`src/rtl/scheduler_if.sv`:
```
// -----------------------------------------------------------------------------
// scheduler_if
// Bus between the channel register bank, the scheduler and the downstream link.
//   r0..r3    channel words presented to the scheduler (DATA_WIDTH each)
//   data_out  registered scheduled word                (DATA_WIDTH)
//   ch_sel    registered index of the channel on data_out (2 bits)
//   valid     registered; 1 = data_out carries a scheduled word
// Modports:
//   master  - the side that supplies the channel words and observes the output
//   slave   - the scheduler itself
// -----------------------------------------------------------------------------
interface scheduler_if #(
  parameter int DATA_WIDTH = 16
);
  logic [DATA_WIDTH-1:0] r0;
  logic [DATA_WIDTH-1:0] r1;
  logic [DATA_WIDTH-1:0] r2;
  logic [DATA_WIDTH-1:0] r3;
  logic [DATA_WIDTH-1:0] data_out;
  logic [1:0]            ch_sel;
  logic                  valid;

  modport master (
    output r0, r1, r2, r3,
    input  data_out, ch_sel, valid
  );

  modport slave (
    input  r0, r1, r2, r3,
    output data_out, ch_sel, valid
  );
endinterface

```
`src/rtl/scheduler.sv`:
```
// -----------------------------------------------------------------------------
// scheduler
// Weighted round-robin time-division scheduler. Four channel words are
// serialised onto one registered output bus, one word per clock. Channel i
// receives Wi consecutive slots before the pointer moves on; Wi = 0 disables
// the channel. There is no backpressure.
//
// Ports:
//   clk   system clock, all state updates on the rising edge
//   rst   synchronous, active-high reset
//   bus   scheduler_if.slave: r0..r3 in, data_out/ch_sel/valid out (registered)
//
// Parameters: DATA_WIDTH, W0..W3 (4-bit slot weights, 0 = channel disabled).
//
// Optional feature macro: SCHED_SKIP_ZERO_EN
//   When defined, a channel whose current word is zero is treated as idle for
//   that cycle and skipped in the same search as disabled channels. When no
//   channel is eligible, valid/data_out/ch_sel go to zero and ptr/cnt hold.
// -----------------------------------------------------------------------------
module scheduler #(
  parameter int         DATA_WIDTH = 16,
  parameter logic [3:0] W0         = 4'd1,
  parameter logic [3:0] W1         = 4'd1,
  parameter logic [3:0] W2         = 4'd1,
  parameter logic [3:0] W3         = 4'd1
) (
  input  logic       clk,
  input  logic       rst,
  scheduler_if.slave bus
);

  logic [3:0]            weight_s [4];
  logic [DATA_WIDTH-1:0] word_s   [4];
  logic [3:0]            eligible_s;
  logic [7:0]            eligible_dbl_s;
  logic [3:0]            rot_s;
  logic [1:0]            off_s;
  logic                  found_s;
  logic [1:0]            grant_s;
  logic [3:0]            cnt_base_s;
  logic [3:0]            cnt_next_s;
  logic                  last_slot_s;

  logic [1:0]            ptr_r;
  logic [3:0]            cnt_r;

  assign weight_s[0] = W0;
  assign weight_s[1] = W1;
  assign weight_s[2] = W2;
  assign weight_s[3] = W3;

  assign word_s[0] = bus.r0;
  assign word_s[1] = bus.r1;
  assign word_s[2] = bus.r2;
  assign word_s[3] = bus.r3;

  // Per-channel eligibility for a slot this cycle.
  always_comb begin
    for (int i = 0; i < 4; i++) begin
`ifdef SCHED_SKIP_ZERO_EN
      eligible_s[i] = (weight_s[i] != 4'd0) && (word_s[i] != {DATA_WIDTH{1'b0}});
`else
      eligible_s[i] = (weight_s[i] != 4'd0);
`endif
    end
  end

  // Rotate eligibility so bit k stands for channel (ptr + k) mod 4; the
  // lowest set bit is then the first eligible channel in round-robin order.
  assign eligible_dbl_s = {eligible_s, eligible_s};
  assign rot_s          = eligible_dbl_s[ptr_r +: 4];

  // Priority-encode the rotated eligibility into an offset from ptr.
  always_comb begin
    found_s = 1'b1;
    off_s   = 2'd0;
    casez (rot_s)
      4'b???1: off_s = 2'd0;
      4'b??10: off_s = 2'd1;
      4'b?100: off_s = 2'd2;
      4'b1000: off_s = 2'd3;
      default: begin
        found_s = 1'b0;
        off_s   = 2'd0;
      end
    endcase
  end

  assign grant_s = ptr_r + off_s;

  // Slots already used only carry over when the grant stays on ptr; a jump
  // to another channel starts that channel's slot count afresh.
  assign cnt_base_s  = (off_s == 2'd0) ? cnt_r : 4'd0;
  assign cnt_next_s  = cnt_base_s + 4'd1;
  assign last_slot_s = (cnt_next_s == weight_s[grant_s]);

  // Output registers and round-robin pointer / slot counter.
  always_ff @(posedge clk) begin
    if (rst) begin
      bus.data_out <= {DATA_WIDTH{1'b0}};
      bus.ch_sel   <= 2'd0;
      bus.valid    <= 1'b0;
      ptr_r        <= 2'd0;
      cnt_r        <= 4'd0;
    end else if (found_s) begin
      bus.data_out <= word_s[grant_s];
      bus.ch_sel   <= grant_s;
      bus.valid    <= 1'b1;
      if (last_slot_s) begin
        ptr_r <= grant_s + 2'd1;
        cnt_r <= 4'd0;
      end else begin
        ptr_r <= grant_s;
        cnt_r <= cnt_next_s;
      end
    end else begin
      bus.data_out <= {DATA_WIDTH{1'b0}};
      bus.ch_sel   <= 2'd0;
      bus.valid    <= 1'b0;
      ptr_r        <= ptr_r;
      cnt_r        <= cnt_r;
    end
  end

endmodule

```
`src/flat_wrapper.sv`:
```
// flat-port wrapper written by rule: the top's interface ports become plain ports
module scheduler_flat 
#(
  parameter int         DATA_WIDTH = 16,
  parameter logic [3:0] W0         = 4'd1,
  parameter logic [3:0] W1         = 4'd1,
  parameter logic [3:0] W2         = 4'd1,
  parameter logic [3:0] W3         = 4'd1
)
  (clk, rst, bus_r0, bus_r1, bus_r2, bus_r3, bus_data_out, bus_ch_sel, bus_valid);
  scheduler_if #(.DATA_WIDTH(DATA_WIDTH)) bus_i ();
  input  logic clk;
  input  logic rst;
  input wire logic [$bits(bus_i.r0)-1:0] bus_r0;
  input wire logic [$bits(bus_i.r1)-1:0] bus_r1;
  input wire logic [$bits(bus_i.r2)-1:0] bus_r2;
  input wire logic [$bits(bus_i.r3)-1:0] bus_r3;
  output wire logic [$bits(bus_i.data_out)-1:0] bus_data_out;
  output wire logic [$bits(bus_i.ch_sel)-1:0] bus_ch_sel;
  output wire logic [$bits(bus_i.valid)-1:0] bus_valid;
  assign bus_i.r0 = bus_r0;
  assign bus_i.r1 = bus_r1;
  assign bus_i.r2 = bus_r2;
  assign bus_i.r3 = bus_r3;
  assign bus_data_out = bus_i.data_out;
  assign bus_ch_sel = bus_i.ch_sel;
  assign bus_valid = bus_i.valid;
  scheduler #(.DATA_WIDTH(DATA_WIDTH), .W0(W0), .W1(W1), .W2(W2), .W3(W3)) u_core (.clk(clk), .rst(rst), .bus(bus_i));
endmodule
```
`config.mk`:
```
export PLATFORM = asap7
export DESIGN_NAME = scheduler_flat
export DESIGN_NICKNAME = d
export VERILOG_FILES = /design/src/rtl/scheduler_if.sv /design/src/rtl/scheduler.sv /design/src/flat_wrapper.sv
export SDC_FILE = /design/constraint.sdc
export NUM_CORES = 1
export LEC_CHECK = 0
export BUFFER_PORTS_ARGS = -buffer_cell BUFx2_ASAP7_75t_R
export CAP_MARGIN = 20
export CORE_ASPECT_RATIO = 1.4
export CORE_UTILIZATION = 45
export CORNER = WC
export CTS_BUF_LIST = BUFx2_ASAP7_75t_R BUFx4_ASAP7_75t_R BUFx8_ASAP7_75t_R
export DETAILED_ROUTE_END_ITERATION = 10
export MAX_ROUTING_LAYER = M5
export PLACE_DENSITY = 0.78
export SKIP_LAST_GASP = 1
export SYNTH_ARGS = -nofsm -noshare
export SYNTH_HDL_FRONTEND = slang
export SYNTH_SLANG_ARGS = --single-unit
```
`constraint.sdc`:
```
# times in ps, capacitances in fF
create_clock -name clk -period 770 [get_ports clk]
set_input_delay 77 -clock clk [delete_from_list [all_inputs] [get_ports clk]]
set_output_delay 77 -clock clk [all_outputs]
set_load 10 [all_outputs]
```
==> results of run 1 <==
==> per-layer routing <==
| layer | GRT usage, % | routed length [µm] |
|---|---|---|
| M2 | 12.1 | 137 |
| M3 | 13.0 | 203 |
| M4 | 2.74 | 38 |
| M5 | 4.87 | 52 |
| M6 | - | 0 |
| M7 | - | 0 |
==> registers in the layout (all words and copies together) (netlist names) <==
name                 flops
u_core.ptr_r             2
u_core.bus.valid         1
u_core.cnt_r             4
u_core.bus.data_out     16
u_core.bus.ch_sel        2
==> cell type report <==
| cell class | count | area share (%) |
|---|---|---|
| repair buffers | 84 | 21.9 |
| flip-flops and latches | 25 | 26.1 |
| well taps | 60 | 6.26 |
| inverters | 22 | 3.70 |
| clock buffers | 3 | 0.782 |
| clock inverters | 1 | 0.209 |
| multi-input cells | 98 | 41.0 |
==> through the flow <==
| stage | hold slack (ps) | area, µm² | worst slack (ps) |
|---|---|---|---|
| floorplan | 69.8 | 22.5 | 448 |
| global placement | 104 | 27.7 | 376 |
| detailed placement | 105 | 27.7 | 370 |
| CTS | 15.2 | 28.0 | 363 |
| global route | 11.6 | 28.0 | 346 |
| finish | 16.4 | 28.0 | 362 |
==> final timing paths <==
check | cells past startpoint | end | startpoint
max reg2reg | 3 | u_core.bus.data_out[13] | u_core.ptr_r[0]
min | 2 | u_core.bus.ch_sel[0] | rst
max | 3 | u_core.bus.data_out[13] | u_core.ptr_r[0]
min reg2reg | 2 | u_core.cnt_r[0] | u_core.cnt_r[3]
==> cell families after synthesis <==
| family | count (synthesis) | share of synthesized area (%) |
|---|---|---|
| buf+inv | 42 | 16.5 |
| xor+xnor | 2 | 1.43 |
| simple gates | 46 | 20.2 |
| flops | 25 | 32.4 |
| compound gates | 50 | 29.4 |
==> where the power goes <==
part / switching, mW / internal [mW] / total, mW
clock: 0.00859 / 0.00344 / 0.0120
sequential: 0.00189 / 0.0330 / 0.0350
combinational: 0.0148 / 0.0138 / 0.0289
total: 0.0253 / 0.0503 / 0.0759
==> critical path, stage by stage, from the launching register on <==
cell and delay (ps):
DFFHQNx2 185, INVx5 86, AO211x2 68, OA211x2 39
==> cell usage in the layout (no fill, tap or decap) <==
cell	count
OA211x2	11
AND2x4	7
AND2x2	28
BUFx2	87
INVx2	2
NAND2x1	1
OR2x2	1
OR3x1	1
AND4x1	2
INVx1	20
DFFHQNx2	1
DFFHQNx1	24
AO211x2	11
AND3x1	3
NAND3x1	1
XOR2x2	2
AO22x2	5
NOR2x1	2
OAI21x1	1
AO21x1	22
INVx5	1
==> impl_metrics.py, run 1 <==
metrics = {
    "outcome": {
        "status": "complete, no violations",
    },
    "synth": {
        "yosysWarnings": 1,
        "yosysSeqAreaShare_pct": 32.4,
        "synth-main-ff-cell": "DFFHQNx1",
        "ys_ff_latch": 25,
        "synth_area_leaders": "DFFHQNx1, AO211x2, AND2x2",
        "yosys.area.top_type_share_pct": 32.4,
        "synth_most_common_cell": "AND2x2",
        "synth_common_cells": "AND2x2, DFFHQNx1, AO21x1",
        "synthDistinctLibCells": 24,
        "synthArstFlopShare_pct": 0,
        "syn-instance-count": 165,
        "postSynthAreaPerCell_um2": 0.136,
        "netlist_area_um2": 22.5,
        "synth_fp_nets": 231,
        "synth_top_cell_by_area": "DFFHQNx1",
    },
    "die": {
        "io_pins": 85,
        "die_h_um": 10.4,
        "core_area_um2": 48.1,
        "die_w_um": 7.97,
        "dieArea_um2": 82.6,
        "start_util_pct": 46.7,
        "row_count": 30,
    },
    "timing": {
        "rsz0062_at_grt": "false",
        "min_period_over_period_pct": 52.9,
        "fin_crit_ps": 408,
        "finalSetupViolCount": 0,
        "drv_slew": 0,
        "hold_violations": 0,
        "final.setup.tns_ps": 0,
        "fmax_ghz": 2.45,
        "finClkSkew_ps": 8.08,
        "tightest_slew_ps": 203,
        "maxSlewHeadroom_pct": 36.5,
    },
    "clock_network": {
        "numCtsBuffers": 3,
        "insertion_delay_ps": 73,
        "ctsHoldBuffers": 0,
        "cts_setup_buffers": 0,
        "cts_buffer_depth": 2,
        "cts_tree": "done",
        "root_buffer": "BUFx2",
        "h-tree-depth": 1,
        "numClockSinks": 25,
        "clkTransAtPathRegs_ps": 60,
        "cts_resized": 0,
    },
    "power_and_ir_drop": {
        "power-per-cell-area_mw_per_mm2": 2710,
        "power_mw": 0.0759,
        "vdd_ir_drop_max_v": 0.000695,
        "p_leak_nw": 318,
    },
    "routing": {
        "wire_per_inst_um": 1.47,
        "drc": 0,
        "drtPass1Iterations": 3,
        "via_per_inst": 5.25,
        "ant_nets": 0,
        "wl_um": 432,
        "num_vias": 1538,
        "drtIter0Drc": 57,
    },
    "global_routing": {
        "grt_pass1_vias": 1681,
        "grt-ovfl-total": 0,
        "track_usage_pct": 8.67,
        "grt_pass1_wl_um": 702,
        "grt_start_max_net_pins": 36,
    },
    "final_layout": {
        "seq_area_um2": 7.30,
        "fill_cells": 260,
        "final_nets": 300,
        "fin_cells": 293,
        "utilization_pct": 58.1,
        "area_growth_pct": 24.4,
        "antenna_cells": 0,
        "drive_above_1_share_pct": 67.0,
        "multiInputGateArea_um2": 11.5,
    },
    "place": {
        "port_buffers": 84,
        "hpwl_um": 368,
        "place_inst": 289,
        "gp_congestion": 0.537,
    },
    "min_path": {
        "hp-class": "primary input to register",
    },
    "setup_path": {
        "cp-end-kind": "register",
        "crit_type": "register to register",
        "crit_fanout": 35,
        "r2r_setup_slack_ps": 362,
        "cp.required_ps": 823,
        "start_kind": "register",
        "worstPathArrival_ps": 460,
    },
    "flow_run": {
        "maxCapViolations": 0,
    },
}
Note: power is estimated with default switching activity, not from simulation.
==> inputs of run 2 (changes only) <==
==> constraint.sdc (replaced) <==
# times in ps, capacitances in fF
create_clock -name clk -period 410 [get_ports clk]
set_input_delay 41 -clock clk [delete_from_list [all_inputs] [get_ports clk]]
set_output_delay 41 -clock clk [all_outputs]
set_load 10 [all_outputs]
==> run 2 against run 1 <==
Compared with the run above: core utilization increased by 0.64 points; critical path depth increased by 1; final cell count increased by 1.4%; critical endpoint is now u_core.bus.data_out[6]; sequential share of layout area decreased by 0.28 points; first-iteration DRC count decreased by 63%; largest cell class unchanged; count of clock-buffer cells in the layout unchanged; worst hold slack got worse by 1.2 ps; critical path type unchanged; fmax increased by 14%.
==> impl_metrics.py, run 2 (synthesized netlist as in run 1, its figures left out) <==
metrics = {
    "die": {
        "die_w_um": 7.97,
        "dieArea_um2": 82.6,
        "core_area_um2": 48.1,
        "io_pins": 85,
        "start_util_pct": 46.7,
        "die_h_um": 10.4,
        "row_count": 30,
    },
    "setup_path": {
        "reg2reg_from": "u_core.ptr_r[0]",
        "r2r_cells": 4,
        "r2r_end": "u_core.bus.data_out[6]",
        "crit_type": "register to register",
        "worstPathArrival_ps": 430,
        "cp-end-kind": "register",
        "r2r_setup_slack_ps": 53,
        "cp.required_ps": 483,
        "crit_fanout": 22,
        "start_kind": "register",
    },
    "place": {
        "port_buffers": 84,
        "hpwl_um": 357,
        "gp_congestion": 0.533,
        "place_area_um2": 27.8,
    },
    "timing": {
        "hold_violations": 0,
        "rsz0062_at_grt": "false",
        "fin_hold_ws_ps": 15.2,
        "finClkSkew_ps": 7.58,
        "final.setup.tns_ps": 0,
        "fmax_ghz": 2.80,
        "maxSlewHeadroom_pct": 50.2,
        "fin_crit_ps": 357,
        "tightest_slew_ps": 159,
        "drv_slew": 0,
        "min_period_over_period_pct": 87.1,
        "finalSetupViolCount": 0,
    },
    "min_path": {
        "holdCritStartpoint": "bus_r1[1]",
        "whs_endpoint": "u_core.bus.data_out[1]",
        "hold_depth": 3,
        "hp-class": "primary input to register",
    },
    "final_layout": {
        "fill_cells": 282,
        "stdcell_area_um2": 28.3,
        "area_growth_pct": 25.7,
        "drive_above_1_share_pct": 67.5,
        "mostFrequentLayoutCell": "BUFx2",
        "utilization_pct": 58.8,
        "layout_common_cells": "BUFx2, AND2x2, DFFHQNx1",
        "antenna_cells": 0,
        "reg_top3": "u_core.bus.data_out: 16 flops, u_core.cnt_r: 4 flops",
        "regMostFlops": "u_core.bus.data_out",
        "final_nets": 304,
        "largest_register_ffs": 16,
    },
    "outcome": {
        "status": "complete, no violations",
    },
    "clock_network": {
        "clkTransAtPathRegs_ps": 64,
        "cts_tree": "done",
        "insertion_delay_ps": 73,
        "numClockSinks": 25,
        "cts_setup_buffers": 0,
        "h-tree-depth": 1,
        "numCtsBuffers": 3,
        "root_buffer": "BUFx2",
        "cts_resized": 0,
        "cts_buffer_depth": 2,
    },
    "routing": {
        "drtIter0Drc": 21,
        "m3_length_um": 182,
        "maxUsedRoutingLayer": "M5",
        "ant_nets": 0,
        "drtPass1Iterations": 2,
        "wl_um": 409,
        "wl_m4_um": 42,
        "via_per_inst": 5.22,
        "wire_per_inst_um": 1.38,
        "drc": 0,
        "drt-m2-wl_um": 130,
        "num_vias": 1550,
    },
    "global_routing": {
        "grt_pass1_wl_um": 670,
        "grt-ovfl-total": 0,
        "grt_pass1_vias": 1629,
        "grt_start_max_net_pins": 36,
        "track_usage_pct": 8.40,
    },
    "flow_run": {
        "maxCapViolations": 0,
    },
    "power_and_ir_drop": {
        "power-per-cell-area_mw_per_mm2": 5040,
        "power_mw": 0.143,
        "vdd_ir_drop_max_v": 0.00139,
        "p_leak_nw": 323,
    },
}
run 2: worst max-delay path: stages, from the launching register on:
cell,delay [ps]
DFFHQNx2,144
BUFx3,73
AND2x2,49
AO211x2,34
OA211x2,52
run 2: power breakdown:
group	switching [mW]	total (mW)	internal [mW]
registers	0.00180	0.0639	0.0620
logic	0.0293	0.0558	0.0263
clock network	0.0163	0.0228	0.00647
run 2: metrics by stage:
step / instances / setup slack [ps]
6_report: 297 / 52.8
5_1_grt: 297 / 41.0
4_1_cts: 297 / 54.3
3_5_place_dp: 291 / 64.1
3_3_place_gp: 291 / 65.7
2_1_floorplan: 165 / 88.0
run 2: worst max-delay path by stage:
stage / startpoint / end / slack [ps] / cells past startpoint
2_1_floorplan: u_core.ptr_r[0] / u_core.bus.data_out[0] / 88 / 5
3_3_place_gp: u_core.ptr_r[0] / u_core.bus.data_out[6] / 66 / 4
3_5_place_dp: u_core.ptr_r[0] / u_core.bus.data_out[6] / 64 / 4
4_1_cts: u_core.ptr_r[0] / u_core.bus.data_out[6] / 54 / 4
5_1_grt: u_core.ptr_r[0] / u_core.bus.data_out[6] / 41 / 4
6_report: u_core.ptr_r[0] / u_core.bus.data_out[6] / 53 / 4
run 2: per-layer routing:
metal | up-vias | GRT usage [%]
M1 | 682 | -
M2 | 708 | 11.1
M3 | 100 | 11.7
M4 | 60 | 3.69
M5 | 0 | 5.53
M6 | 0 | -
M7 | - | -
run 2: area by class of cell:
type / instances / area, µm² / area share (%)
Timing Repair Buffer: 88 / 6.43 / 22.7
Inverter: 22 / 1.04 / 3.66
Clock inverter: 1 / 0.0583 / 0.206
Clock buffer: 3 / 0.219 / 0.774
Sequential cell: 25 / 7.30 / 25.8
Multi-Input combinational cell: 98 / 11.5 / 40.6
Tap cell: 60 / 1.75 / 6.19
run 2: timing repair:
| item | CTS | global route |
|---|---|---|
| hold endpoints to repair | 3 | 0 |
| hold buffers | 2 | 0 |
| setup endpoints to repair | 0 | 0 |
